$ cat src/rtl/seg7_pkg.sv
// seg7_pkg: shared state type and constants for the 7-segment scan controller
package seg7_pkg;
    typedef enum logic [1:0] {IDLE, ON, BLANK} state_t;
    localparam logic [3:0] ANODE_OFF = 4'b1111;
    localparam int NUM_DIGITS = 4;
endpackage

$ cat src/rtl/seg7_lz_mask.sv
// seg7_lz_mask: leading-zero blank mask for the four displayed BCD digits
//   lz_blank : blanking enable
//   active   : displayed value, nibble n is digit n
//   mask     : bit n set -> digit n stays dark during its ON phase
module seg7_lz_mask
    import seg7_pkg::*;
(
    input  logic                  lz_blank,
    input  logic [15:0]           active,
    output logic [NUM_DIGITS-1:0] mask
);
    logic z3, z2, z1;
    assign z3 = lz_blank && active[15:12] == 4'h0;
    assign z2 = z3 && active[11:8] == 4'h0;
    assign z1 = z2 && active[7:4] == 4'h0;
    // digit 0 always lights so an all-zero value still shows a single 0
    assign mask = {z3, z2, z1, 1'b0};
endmodule

$ cat src/rtl/seg7_scan_ctrl.sv
// seg7_scan_ctrl: multiplexed 4-digit 7-segment scan with double-buffered load
//   clk_in, rst_n : clock, synchronous active-low reset
//   en            : scan enable (low -> IDLE)
//   lz_blank      : leading-zero blanking enable
//   load_req/load_rdy, data_in : load handshake into the shadow register
//   scan_an       : active-low anodes, digit_out : nibble of selected digit
//   frame_done    : one-cycle pulse at the end of each 4-digit frame
//   SEG7_SCAN_DIM_EN : adds 2-bit dim input shortening the lit part of ON
module seg7_scan_ctrl
    import seg7_pkg::*;
#(
    parameter int DIGIT_CYC = 40,
    parameter int BLANK_CYC = 2
) (
    input  logic        clk_in,
    input  logic        rst_n,
    input  logic        en,
    input  logic        lz_blank,
    input  logic        load_req,
    input  logic [15:0] data_in,
`ifdef SEG7_SCAN_DIM_EN
    input  logic [1:0]  dim,
`endif
    output logic        load_rdy,
    output logic [3:0]  scan_an,
    output logic [3:0]  digit_out,
    output logic        frame_done
);
    localparam int MAXC = DIGIT_CYC > BLANK_CYC ? DIGIT_CYC : BLANK_CYC;
    localparam int CW = MAXC > 1 ? $clog2(MAXC) : 1;
    localparam logic [CW-1:0] ON_LAST = CW'(DIGIT_CYC - 1);
    localparam logic [CW-1:0] BL_LAST = CW'(BLANK_CYC - 1);
    state_t state;
    logic [1:0] idx;
    logic [CW-1:0] cnt;
    logic [15:0] active, shadow;
    logic pending, frame_end, lit;
    logic [3:0] mask;
    assign frame_end = state == BLANK && idx == 2'(NUM_DIGITS - 1) && cnt == BL_LAST;
`ifdef SEG7_SCAN_DIM_EN
    logic [1:0] dim_q;
    assign lit = 32'(cnt) < ((32'(dim_q) + 32'd1) * DIGIT_CYC) / 4;
`else
    assign lit = 1'b1;
`endif
    always_ff @(posedge clk_in) begin
        if (!rst_n) begin
            state <= IDLE;
            idx <= '0;
            cnt <= '0;
            active <= '0;
            shadow <= '0;
            pending <= 1'b0;
`ifdef SEG7_SCAN_DIM_EN
            dim_q <= '0;
`endif
        end else begin
            if (!en) begin
                state <= IDLE;
                idx <= '0;
                cnt <= '0;
            end else begin
                case (state)
                    IDLE: begin
                        state <= ON;
                        cnt <= '0;
`ifdef SEG7_SCAN_DIM_EN
                        dim_q <= dim;
`endif
                    end
                    ON: begin
                        state <= cnt == ON_LAST ? BLANK : ON;
                        cnt <= cnt == ON_LAST ? '0 : cnt + 1'b1;
                    end
                    BLANK: begin
                        state <= cnt == BL_LAST ? ON : BLANK;
                        cnt <= cnt == BL_LAST ? '0 : cnt + 1'b1;
                        idx <= cnt == BL_LAST ? idx + 1'b1 : idx;
`ifdef SEG7_SCAN_DIM_EN
                        if (cnt == BL_LAST) dim_q <= dim;
`endif
                    end
                    default: state <= IDLE;
                endcase
            end
            // accept needs !pending and the swap needs pending, so they never collide
            if (load_req && !pending) begin
                shadow <= data_in;
                pending <= 1'b1;
            end else if (pending && (state == IDLE || frame_end)) begin
                active <= shadow;
                pending <= 1'b0;
            end
        end
    end
    seg7_lz_mask u_lz (
        .lz_blank(lz_blank),
        .active  (active),
        .mask    (mask)
    );
    assign load_rdy = !pending;
    assign frame_done = frame_end;
    assign digit_out = active[{idx, 2'b00} +: 4];
    assign scan_an = (state == ON && !mask[idx] && lit) ? ~(4'b0001 << idx) : ANODE_OFF;
endmodule

$ cat config.mk
export PLATFORM = ihp-sg13g2
export DESIGN_NAME = seg7_scan_ctrl
export DESIGN_NICKNAME = d
export VERILOG_FILES = /design/src/rtl/seg7_pkg.sv /design/src/rtl/seg7_lz_mask.sv /design/src/rtl/seg7_scan_ctrl.sv
export SDC_FILE = /design/constraint.sdc
export NUM_CORES = 1
export LEC_CHECK = 0
export BUFFER_PORTS_ARGS = -buffer_cell sg13g2_buf_1
export CAP_MARGIN = 20
export CELL_PAD_IN_SITES_DETAIL_PLACEMENT = 2
export CELL_PAD_IN_SITES_GLOBAL_PLACEMENT = 2
export CORE_MARGIN = 35
export CORE_UTILIZATION = 41
export CTS_CLUSTER_SIZE = 8
export DETAILED_ROUTE_END_ITERATION = 10
export PLACE_DENSITY_LB_ADDON = 0.05
export RECOVER_POWER = 50
export SLEW_MARGIN = 20
export SYNTH_ARGS = -nofsm -noshare
export SYNTH_HDL_FRONTEND = slang
export SYNTH_SLANG_ARGS = --single-unit
$ cat constraint.sdc
create_clock -name clk_in -period 2.3 [get_ports clk_in]
set_clock_uncertainty 0.2 [all_clocks]
set_input_delay 0.23 -clock clk_in [delete_from_list [all_inputs] [get_ports clk_in]]
set_output_delay 0.23 -clock clk_in [all_outputs]
set_load 0.01 [all_outputs]
Word level (Yosys, flattened, before mapping)
Cells that the tools add are included.
{ "word_totals": {"wordCells": 49, "register_bits": 43, "out_inout_bits": 10, "inputBits": 21} }
{ "op_classes": {"n_eq_ne": 5, "shift": 2, "addsub": 2, "mux": 11, "bitwise_logic": 2, "n_reduce_logical": 20, "magnitude_cmp": 1} }
{ "op_table": {"columns": ["op", "count"], "rows": [
  ["6-bit one-hot mux with 3 select lines", 1],
  ["16-bit by 5-bit indexed part select with 4-bit output", 1],
  ["4-bit logical NOT", 3],
  ["6-bit 2-to-1 mux", 2],
  ["1-bit logical AND", 8],
  ["6-bit by 1-bit adder with 6-bit output, second input constant", 1],
  ["6-bit by 1-bit equality test with 1-bit output, second input constant", 1],
  ["6-bit equality test, second input constant", 1],
  ["2-bit one-hot mux with 3 select lines", 1],
  ["2-bit AND reduction", 3],
  ["2-bit equality test, second input constant", 2],
  ["2-bit 2-to-1 mux", 2],
  ["4-bit 2-to-1 mux", 1],
  ["4-bit NOT", 1],
  ["1-bit by 2-bit << shifter with 4-bit output, first input constant", 1],
  ["2-bit by 3-bit < comparator with 1-bit output, second input constant", 1],
  ["1-bit 2-to-1 mux", 3],
  ["3-bit nonzero test", 1],
  ["2-bit by 1-bit adder with 2-bit output, second input constant", 1],
  ["1-bit binary-select mux with 2-bit select", 1],
  ["2-bit by 1-bit equality test with 1-bit output, second input constant", 1],
  ["1-bit logical NOT", 2],
  ["2-bit logical NOT", 1],
  ["2-bit nonzero test", 1],
  ["other kinds (2)", 2]
]} }

Logic depth before layout (Yosys ltp)
Gate-level depths: netlist of run 1.
{ "depth": {"ltp_word": 9, "depth_mapped": 7, "mapped_depth_nobuf": 4} }

Hierarchy
Synthesis of run 1 repeated with hierarchy kept, for this count alone.
{ "unflattened": {"cells_unflattened": 320, "area_unflattened_um2": 4913.4} }
{ "by_module_without_submodules": {"columns": ["mod", "area_each_um2", "instances", "cells_each", "seq_area_each_um2"], "rows": [
  ["seg7_scan_ctrl", 4802.7, 1, 309, 2106.5],
  ["seg7_lz_mask", 110.7, 1, 11, 0.0]
]} }

Worst setup path before layout of run 1
OpenSTA, ideal clock, no wires.
{ "synth_path": {"path_type": "register -> output", "start": "reg cnt[5]", "end": "out frame_done", "required_time_ns": 1.870, "path_buffers": 2, "setup_slack_ns": 0.981, "stages_incl_launch_ff": 6, "t_arrival_ns": 0.889, "cell_sequence": "dfrbpq_1 > nor4_2 > nand4_1 > buf_4 > buf_8 > nor2_1"} }
{ "synth_between": {"elab_chain_cells": 2} }
{ "synth_lines": {"columns": ["item", "line", "source"], "rows": [
  ["from (decl)", "seg7_scan_ctrl.sv:35", "logic [CW-1:0] cnt;"],
  ["from (signal assigned)", "seg7_scan_ctrl.sv:73", "cnt <= cnt == ON_LAST ? '0 : cnt + 1'b1;"],
  ["from (signal assigned)", "seg7_scan_ctrl.sv:77", "cnt <= cnt == BL_LAST ? '0 : cnt + 1'b1;"],
  ["6-bit by 1-bit equality test with 1-bit output", "seg7_scan_ctrl.sv:39", "assign frame_end = state == BLANK && idx == 2'(NUM_DIGITS - 1) && cnt == BL_LAST;"],
  ["1-bit logical AND", "seg7_scan_ctrl.sv:39", null],
  ["to (decl)", "seg7_scan_ctrl.sv:27", "output logic frame_done"]
]} }
No other way between the ends.

Worst setup path in the final report of run 1
{ "layout_path": {"start": "reg cnt[3]", "end": "out frame_done"} }
The elaborated chain is that of the path after synthesis.

==> results of run 1 <==
[cell families after synthesis]
family	count (synthesis)	synth area share [%]
xor gates and xnor gates	3	0.938
DFF	43	45.4
AOI/OAI and AO/OA	50	10.1
buffers and inverters	45	8.55
other	1	0.156
and+or+nand+nor	163	31.6
muxes	4	3.28
[final timing paths]
kind / slack, ps / start / to
worst max-delay path: 380 / cnt[3]$_SDFFE_PN0P_ / frame_done
worst min-delay path: 40 / en / cnt[3]$_SDFFE_PN0P_
worst max register to register: 570 / cnt[3]$_SDFFE_PN0P_ / active[14]$_SDFFE_PN0P_
worst min register to register: 120 / shadow[9]$_SDFFE_PN0P_ / shadow[9]$_SDFFE_PN0P_
[registers in the layout, summed over array words and instances, names as in the netlist]
register  count
state         2
active       16
shadow       16
idx           2
cnt           6
pending       1
[critical path, delay by kind of cell, from the launching register on]
family | cells | cell delay [ps]
DFF | 1 | 240
and+or+nand+nor | 3 | 890
buffers and inverters | 1 | 120
[timing repair]
| item | CTS | global route |
|---|---|---|
| hold buffers | 17 | 0 |
| endpoints found under the setup margin | 0 | 0 |
| endpoints found under the hold margin | 17 | 0 |
| setup buffers | 0 | 0 |
[per-layer routing]
layer | wire (µm) | part of all wire [%] | vias up
Metal5 | 0 | 0 | -
Metal2 | 6180 | 54 | 1135
Metal3 | 5130 | 45 | 10
Metal1 | - | - | 1267
Metal4 | 55 | 0.48 | 0
[final cells by class]
type	instances	area (µm²)
Fill cell	731	5270
Multi-Input combinational cell	220	2130
Sequential cell	43	2110
Timing Repair Buffer	77	729
Tie cell	43	312
Clock buffer	9	131
Inverter	22	120
Clock inverter	5	27.2
[power by group]
part / total (mW) / internal [mW] / switching [mW]
Sequential: 1.05 / 1.04 / 0.0142
Combinational: 0.118 / 0.0550 / 0.0633
Clock: 0.337 / 0.151 / 0.186
Total: 1.51 / 1.24 / 0.263
[layout by cell type (no fill, tap or decap), types with 2 or more instances in the layout]
master         Yosys  routed
xnor2_1            2       2
nand3_1           54      54
and3_1             2       2
buf_4              2       9
nand2b_1          22      22
and2_1            19      19
dlygate4sd3_1      0      17
a21oi_1           21      21
nand2_1           21      21
mux4_1             4       4
nor2_1            11      11
inv_1             22      27
nor3_1            19      19
nand4_1            5       5
buf_1             12      59
o21ai_1           25      25
nor2b_1            4       4
dfrbpq_1          43      43
nor4_1             2       2
tiehi              1      43
==> impl_metrics.csv, run 1 <==
group,metric,value,unit
sta,tightest_slew,450,ps
logic_synthesis,yosysTopAreaCell,"dfrbpq_1",
logic_synthesis,ys_ff_latch,43,
global_route,grt_first_pass_wirelength,17800,µm
route,antenna_left,0,
sta,hold_ws,42.1,ps
sta,hold_viol,0,
worst_setup_path,crit_arrival,1490,ps
sta,slew_viol_final,0,
logic_synthesis,yosys.area.top_type_share,45.4,%
cells_and_area,layout.cells.non_filler,419,
worst_setup_path,path_class,"flip-flop to output port",
route,drc,0,
worst_setup_path,cp_max_fo,7,
sta,setup_viol,0,
cells_and_area,drive_gt1_share,2.86,%
placed_design,numPortBuffers,30,
pwr,max-vdd-ir-drop,0.00378,V
floorplanning,rows,27,
hold_path,hold_depth,3,
route,dr.pass1.iters,4,
logic_synthesis,synth_cell_types,31,
clocking,htree_levels,3,
global_route,antenna_found_initial,0,
route,vias_per_cell,5.76,
worst_setup_path,cp_slowest_stage_delay,470,ps
route,avgRoutedWirePerCell,27.1,µm
global_route,gr-total-overflow,0,
logic_synthesis,synthCells,309,
global_route,use_metal4,0.0422,%
placed_design,dp_cells,388,
global_route,grt_pass1_vias,2691,
sta,fin_ws,382,ps
global_route,grtUsagemetal2,12.4,%
logic_synthesis,ys_warn_count,1,
clocking,cts_tree,"built",
sta,finalSetupTns,0,ps
sta,finalCriticalPeriod,1920,ps
floorplanning,initial_utilization,42.9,%
placed_design,placed_cell_area,5120,µm²
sta,rsz0062_at_grt,"no",
global_route,gr-max-usage-layer,"Metal2",
clocking,clockRootBuffer,"buf_4",
logic_synthesis,yosys-top-cells-count,"54 x nand3_1, 43 x dfrbpq_1, 25 x o21ai_1",
floorplanning,taps,0,
worst_setup_path,crit_path_start_kind,"flip-flop",
placed_design,place.gp.congestion,0.488,
pwr,p_per_area,271,nW/µm²
logic_synthesis,synth_top_flop_cell,"dfrbpq_1",
sta,drv_fanout,0,
floorplanning,core_area,10800,µm²
floorplanning,die_h,176,µm
clocking,numCtsBuffers,9,
clocking,clk_latency,230,ps
flow_run,maxCapViolations,0,
logic_synthesis,syn-cell-area,4640,µm²
global_route,use_metal3,7.93,%
clocking,ctsResizeCount,0,
clocking,cts_sinks,43,
clocking,cts_max_path_buffers,2,
floorplanning,dieArea,31100,µm²
placed_design,hpwl,8470,µm
cells_and_area,diodes,0,
logic_synthesis,ys_seq_area_share,45.4,%
cells_and_area,nets,437,
logic_synthesis,yosysMostFrequentCell,"nand3_1",
sta,fmax,521,MHz
placed_design,dp_slack,582,ps
route,num_vias,2412,
hold_path,min_path_type,"input pin to flip-flop",
worst_setup_path,cp_cell_sequence,"nor4_2, nand4_1, nor2_1, buf_1",
pwr,leakage,339,nW
cells_and_area,final_util,51.3,%
floorplanning,io_pins,31,
worst_setup_path,r2r_cells,5,
floorplanning,fp.dieW,176,µm
clocking,clkTransAtPathRegs,50,ps
global_route,track_usage,4.98,%
logic_synthesis,synthTopCellsByArea,"dfrbpq_1 45%, nand3_1 11%, o21ai_1 4.9%",
global_route,grt_max_degree,9,
route,drt_iter0_markers,75,
cells_and_area,finalInstanceArea,5560,µm²
worst_setup_path,worstSetupEndpointType,"output port",
status,outcome,"complete, no violations",
sta,period_share,83.4,%
pwr,p_total,1.51,mW
worst_setup_path,worst_path_max_delay_cell,"nand4_1",
route,drt_wl_total,11400,µm
worst_setup_path,worst_ep_required_time,1870,ps
cells_and_area,areaGrowthSynthToFinish,19.7,%
logic_synthesis,avgSynthCellArea,15.0,µm²
sta,slew_headroom,82.0,%
(Power assumes the default switching activity.)
==> inputs of run 2 (changes only) <==
- CORE_UTILIZATION: 41 -> 38
- clock period: 2.3 -> 1.8 ns (I/O delays scaled with it)
==> run 2 against run 1 <==
Sequential cell count did not move. Critical path type unchanged. Cell count is 0.95% higher. Highest routed layer unchanged. Combinational power increased by 25%. Via count is 1.2% lower. Register-to-register slack lost 310 ps. Clock-buffer cell count unchanged. Largest power group unchanged. Die area up 4.7%. Clock power rose by 25%. Core utilization fell by 3.7 points. Design area about the same.
==> impl_metrics.csv, run 2 (synthesis gave the netlist of run 1 again) <==
group,metric,value,unit
cells_and_area,nets,441,
clocking,cts_tree,"built",
flow_run,maxCapViolations,0,
sta,finalCriticalPeriod,1620,ps
global_route,antenna_found_initial,0,
global_route,grt_first_pass_wirelength,17700,µm
pwr,max-vdd-ir-drop,0.00321,V
route,avgRoutedWirePerCell,26.2,µm
worst_setup_path,crit_path_start_kind,"flip-flop",
worst_setup_path,worst_ep_required_time,1420,ps
route,antenna_left,0,
sta,fin_ws,180,ps
worst_setup_path,cp_slowest_stage_delay,290,ps
status,outcome,"complete, no violations",
sta,hold_viol,0,
global_route,grt_max_degree,9,
cells_and_area,regArea,2110,µm²
floorplanning,initial_utilization,39.8,%
clocking,htree_levels,3,
pwr,leakage,393,nW
sta,drv_fanout,0,
sta,slew_headroom,88.0,%
worst_setup_path,crit_arrival,1240,ps
cells_and_area,areaGrowthSynthToFinish,19.8,%
worst_setup_path,r2r-end,"active[5]$_SDFFE_PN0P_",
worst_setup_path,r2r_cells,6,
floorplanning,die_h,181,µm
clocking,clk_latency,240,ps
worst_setup_path,r2r_slack,260,ps
worst_setup_path,worstSetupStartpoint,"cnt[3]$_SDFFE_PN0P_",
sta,slew_viol_final,0,
worst_setup_path,cp_max_fo,6,
cells_and_area,final_common_cell,"buf_1",
global_route,track_usage,4.66,%
worst_setup_path,path_delay_family,"simple AND/OR/NAND/NOR gates",
cells_and_area,reg.largest.list,"active (16), shadow (16), cnt (6)",
worst_setup_path,worstSetupEndpointType,"output port",
clocking,clockRootBuffer,"buf_4",
route,vias_per_cell,5.63,
global_route,gr-max-usage-layer,"Metal2",
route,num_vias,2382,
route,drt_iter0_markers,71,
pwr,p_per_area,344,nW/µm²
worst_setup_path,worst_path_max_delay_cell,"nor4_1",
worst_setup_path,r2r-start,"cnt[3]$_SDFFE_PN0P_",
global_route,use_metal3,7.80,%
floorplanning,io_pins,31,
floorplanning,fp.dieW,181,µm
floorplanning,rows,28,
global_route,gr-total-overflow,0,
cells_and_area,fillers,789,
hold_path,min_path_type,"input pin to flip-flop",
clocking,cts_sinks,43,
placed_design,placed_cell_area,5130,µm²
cells_and_area,diodes,0,
clocking,clkTransAtPathRegs,50,ps
sta,setup_viol,0,
sta,hold_ws,12.4,ps
placed_design,dp_slack,247,ps
worst_setup_path,worst-path-buf-inv,1,
placed_design,numPortBuffers,30,
placed_design,place.gp.congestion,0.505,
clocking,ctsResizeCount,0,
floorplanning,taps,0,
floorplanning,core_area,11700,µm²
sta,tightest_slew,300,ps
cells_and_area,finalInstanceArea,5560,µm²
route,dr.pass1.iters,4,
clocking,cts_max_path_buffers,2,
clocking,numCtsBuffers,9,
cells_and_area,drive_gt1_share,2.84,%
worst_setup_path,cp_cell_sequence,"nor4_1, nand4_1, nor2_1, buf_1",
global_route,grt_pass1_vias,2668,
worst_setup_path,crit_end,"frame_done",
sta,period_share,90.0,%
route,drc,0,
cells_and_area,layout_common_cells,"62 x buf_1, 54 x nand3_1, 43 x dfrbpq_1, 43 x tiehi, 27 x inv_1",
worst_setup_path,cp.depth,4,
global_route,grtUsagemetal2,11.2,%
sta,fmax,617,MHz
placed_design,hpwl,8510,µm
floorplanning,dieArea,32600,µm²
cells_and_area,multi_input_area,2120,µm²
route,drt_wl_total,11100,µm
cells_and_area,final_util,47.6,%
global_route,use_metal4,0,%
worst_setup_path,path_class,"flip-flop to output port",
## run 2: power by group
group,total (mW),switching [mW],internal [mW]
Sequential,1.35,0.0191,1.33
Combinational,0.147,0.0785,0.0680
Clock,0.422,0.229,0.192
## run 2: cell type report
class                      instances  share of cell area, %
tie                               43                   5.61
clock buffer                       9                   2.35
timing repair buffer              81                   13.4
clock inverter                     5                  0.489
multi-input combinational        220                   38.1
sequential                        43                   37.9
inverter                          22                   2.15
## run 2: timing repair
| action | 4_1_cts | 5_1_grt |
|---|---|---|
| endpoints found under the hold margin | 17 | 0 |
| setup endpoints to repair | 0 | 1 |
| setup buffers | 0 | 2 |
| hold buffers | 17 | 0 |
## run 2: worst reg2reg max path: stages, from the launching register on
cell	delay [ps]
dfrbpq_1	230
nor4_1	290
nand4_1	250
buf_1	120
buf_1	150
nand3_1	80
nand3_1	100
## run 2: routing by layer
layer	share of wire, %	routed length [µm]
Metal5	0	0
Metal4	0.59	65
Metal3	47	5180
Metal2	53	5840
## run 2: stage by stage
stage	power [mW]	TNS, ps	std cells
after global routing	1.99	-12.9	423
final	1.91	0	423
after detailed placement	1.49	0	390
after global placement	1.48	0	390
after floorplan	1.44	0	351
after CTS	1.93	0	421
## run 2: worst min path at each step
stage,depth (start not counted),slack [ps],from,end
CTS,3,6,en,idx[1]$_SDFFE_PN0P_
detailed placement,2,110,shadow[11]$_SDFFE_PN0P_,shadow[11]$_SDFFE_PN0P_
finish,3,10,en,idx[1]$_SDFFE_PN0P_
global route,3,10,en,idx[1]$_SDFFE_PN0P_
floorplan,2,90,data_in[0],shadow[0]$_SDFFE_PN0P_
global placement,2,110,shadow[11]$_SDFFE_PN0P_,shadow[11]$_SDFFE_PN0P_
==> inputs of run 3 (changes only) <==
- ABC_AREA: default -> 1
- CORE_UTILIZATION: 38 -> 37
==> run 3 against run 2 <==
Clock-buffer cell count unchanged. Die area decreased by 5.0%. Via count down 15%. Routed wire length down 20%. Sequential power about the same. First-iteration DRC count grew 15%. Critical path type is now flip-flop to flip-flop. Setup slack better by 62 ps. Sequential share of layout area up 3.3 points. Synthesized cell count shrank 4.2%. Fmax increased by 4.0%.
==> impl_metrics.csv, run 3 <==
group,metric,value,unit
cells_and_area,reg.largest.list,"active (16), shadow (16), cnt (6)",
floorplanning,core_area,10800,µm²
global_route,track_usage,4.02,%
worst_setup_path,crit_path_start_kind,"flip-flop",
placed_design,place.gp.congestion,0.491,
sta,drv_fanout,0,
pwr,p_per_area,394,nW/µm²
cells_and_area,finalInstanceArea,5120,µm²
logic_synthesis,yosysTopAreaCell,"dfrbpq_1",
cells_and_area,diodes,0,
worst_setup_path,path_class,"flip-flop to flip-flop",
floorplanning,fp.dieW,176,µm
route,drt_iter0_markers,82,
route,antenna_left,0,
logic_synthesis,yosys-top-cells-count,"55 x inv_1, 43 x dfrbpq_1, 38 x nand2_1",
worst_setup_path,r2r_cells,9,
sta,finalSetupTns,0,ps
global_route,grt_max_degree,9,
sta,slew_viol_final,0,
status,outcome,"complete, no violations",
floorplanning,dieArea,31000,µm²
global_route,gr-total-overflow,0,
pwr,p_int,1.65,mW
cells_and_area,multi_input_area,1610,µm²
hold_path,min_from,"rst_n",
worst_setup_path,r2r_slack,240,ps
clocking,clk_latency,230,ps
cells_and_area,drive_gt1_share,6.68,%
global_route,gr-max-usage-layer,"Metal2",
global_route,grtUsagemetal2,9.91,%
logic_synthesis,syn-cell-area,4150,µm²
flow_run,maxCapViolations,0,
clocking,htree_levels,3,
global_route,use_metal4,0,%
route,drc,0,
pwr,leakage,363,nW
floorplanning,die_h,176,µm
logic_synthesis,synthCells,296,
sta,rsz0062_at_grt,"no",
logic_synthesis,avgSynthCellArea,14.0,µm²
clocking,clkTransAtPathRegs,50,ps
logic_synthesis,ys_seq_area_share,50.7,%
global_route,grt_pass1_vias,2312,
hold_path,min_to,"active[2]$_SDFFE_PN0P_",
route,drt_wl_total,8900,µm
sta,tightest_slew,280,ps
placed_design,dp_cells,373,
clocking,post-cts-setup-buffers,0,
clocking,clockRootBuffer,"buf_4",
placed_design,placed_cell_area,4700,µm²
cells_and_area,areaGrowthSynthToFinish,23.3,%
sta,finalCriticalPeriod,1560,ps
hold_path,min_path_type,"input pin to flip-flop",
pwr,seq_power_share,68.5,%
sta,slew_headroom,88.8,%
worst_setup_path,r2r-start,"cnt[5]$_SDFFE_PN0P_",
sta,hold_viol,0,
sta,setup_viol,0,
worst_setup_path,crit_arrival,1470,ps
route,wl_metal4,35,µm
global_route,grt_first_pass_wirelength,14400,µm
pwr,pwr-share-comb,10.7,%
route,vias_per_cell,5.02,
cells_and_area,fillers,745,
pwr,p_sw,0.366,mW
logic_synthesis,synthTopCellsByArea,"dfrbpq_1 51%, inv_1 7.2%, nand2_1 6.6%",
logic_synthesis,ys_ff_latch,43,
worst_setup_path,r2r-end,"active[10]$_SDFFE_PN0P_",
hold_path,hold_depth,3,
worst_setup_path,worst_ep_required_time,1710,ps
floorplanning,initial_utilization,38.6,%
floorplanning,taps,0,
logic_synthesis,synth_cell_types,23,
cells_and_area,nets,422,
logic_synthesis,ys_warn_count,1,
route,wl_metal3,4130,µm
sta,fmax,642,MHz
cells_and_area,regArea,2110,µm²
logic_synthesis,synth_top_flop_cell,"dfrbpq_1",
clocking,cts_sinks,43,
cells_and_area,final_common_cell,"inv_1",
clocking,cts_max_path_buffers,2,
floorplanning,rows,27,
cells_and_area,layout.cells.non_filler,404,
clocking,numCtsBuffers,9,
worst_setup_path,worstSetupEndpointType,"flip-flop",
route,num_vias,2029,
cells_and_area,layout_common_cells,"61 x inv_1, 45 x buf_1, 43 x dfrbpq_1, 43 x tiehi, 39 x nand2_1",
logic_synthesis,yosysMostFrequentCell,"inv_1",
pwr,p_total,2.02,mW
floorplanning,io_pins,31,
route,wl_metal2,4740,µm
pwr,clkPwrFrac,20.8,%
sta,period_share,86.5,%
clocking,cts_tree,"built",
worst_setup_path,cp_max_fo,7,
placed_design,numPortBuffers,30,
route,avgRoutedWirePerCell,22.0,µm
global_route,antenna_found_initial,0,
logic_synthesis,yosys.area.top_type_share,50.7,%
pwr,max-vdd-ir-drop,0.00335,V
global_route,use_metal3,6.50,%
pwr,swShare,18.1,%
placed_design,hpwl,7060,µm
route,dr.pass1.iters,4,
[run 3: routing by layer]
metal   vias to the layer above  part of all wire, %
Metal1                     1132                    -
Metal2                      889                   53
Metal3                        8                   46
Metal4                        0                 0.39
Metal5                        -                    0
[run 3: final cells by class]
type | instances | area share [%]
Inverter | 58 | 6.23
Clock buffer | 9 | 2.55
Sequential cell | 43 | 41.1
Timing Repair Buffer | 63 | 12.0
Multi-Input combinational cell | 183 | 31.5
Tie cell | 43 | 6.09
Clock inverter | 5 | 0.531
[run 3: timing repair]
action                    in CTS  in global routing
hold endpoints to repair      17                  0
gates resized for setup        0                  0
hold buffers                  17                  0
[run 3: metrics by stage]
stage	worst slack, ps	hold slack, ps	util, %
2_1_floorplan	572	76.6	-
6_report	242	18.1	47.5
4_1_cts	281	20.6	47.6
5_1_grt	122	17.1	47.5
3_5_place_dp	351	109	43.6
3_3_place_gp	411	99.9	43.6
[run 3: cells by family after synthesis]
family	after synthesis	share of synthesized area [%]
buffers and inverters	69	10.1
AOI/OAI and AO/OA	52	11.7
other	1	0.175
and+or+nand+nor	130	27.0
DFF	43	50.7
xor gates and xnor gates	1	0.349
[run 3: power groups by stage]
stage,clock [mW],sequential (mW),combinational (mW)
floorplan,0,1.39,0.141
global placement,0,1.40,0.188
detailed placement,0,1.40,0.193
CTS,0.437,1.38,0.217
global route,0.466,1.39,0.246
finish,0.420,1.38,0.216
[run 3: worst max path at each step]
stage | start | endpoint | cells after the start | slack, ps
global route | cnt[5]$_SDFFE_PN0P_ | active[10]$_SDFFE_PN0P_ | 9 | 120
finish | cnt[5]$_SDFFE_PN0P_ | active[10]$_SDFFE_PN0P_ | 9 | 240
global placement | idx[0]$_SDFFE_PN0P_ | active[12]$_SDFFE_PN0P_ | 8 | 410
floorplan | cnt[5]$_SDFFE_PN0P_ | active[13]$_SDFFE_PN0P_ | 9 | 570
detailed placement | idx[1]$_SDFFE_PN0P_ | active[10]$_SDFFE_PN0P_ | 8 | 350
CTS | idx[0]$_SDFFE_PN0P_ | scan_an[0] | 8 | 280
[run 3: critical path, cell delays in order, from the launching register on]
cell      delay, ps
dfrbpq_1        220
inv_1            50
nand2_1          50
nor2_1          120
nand4_1         150
nand2_1         190
nand2_2         110
buf_1           190
nand2_2          60
nor2b_1         100
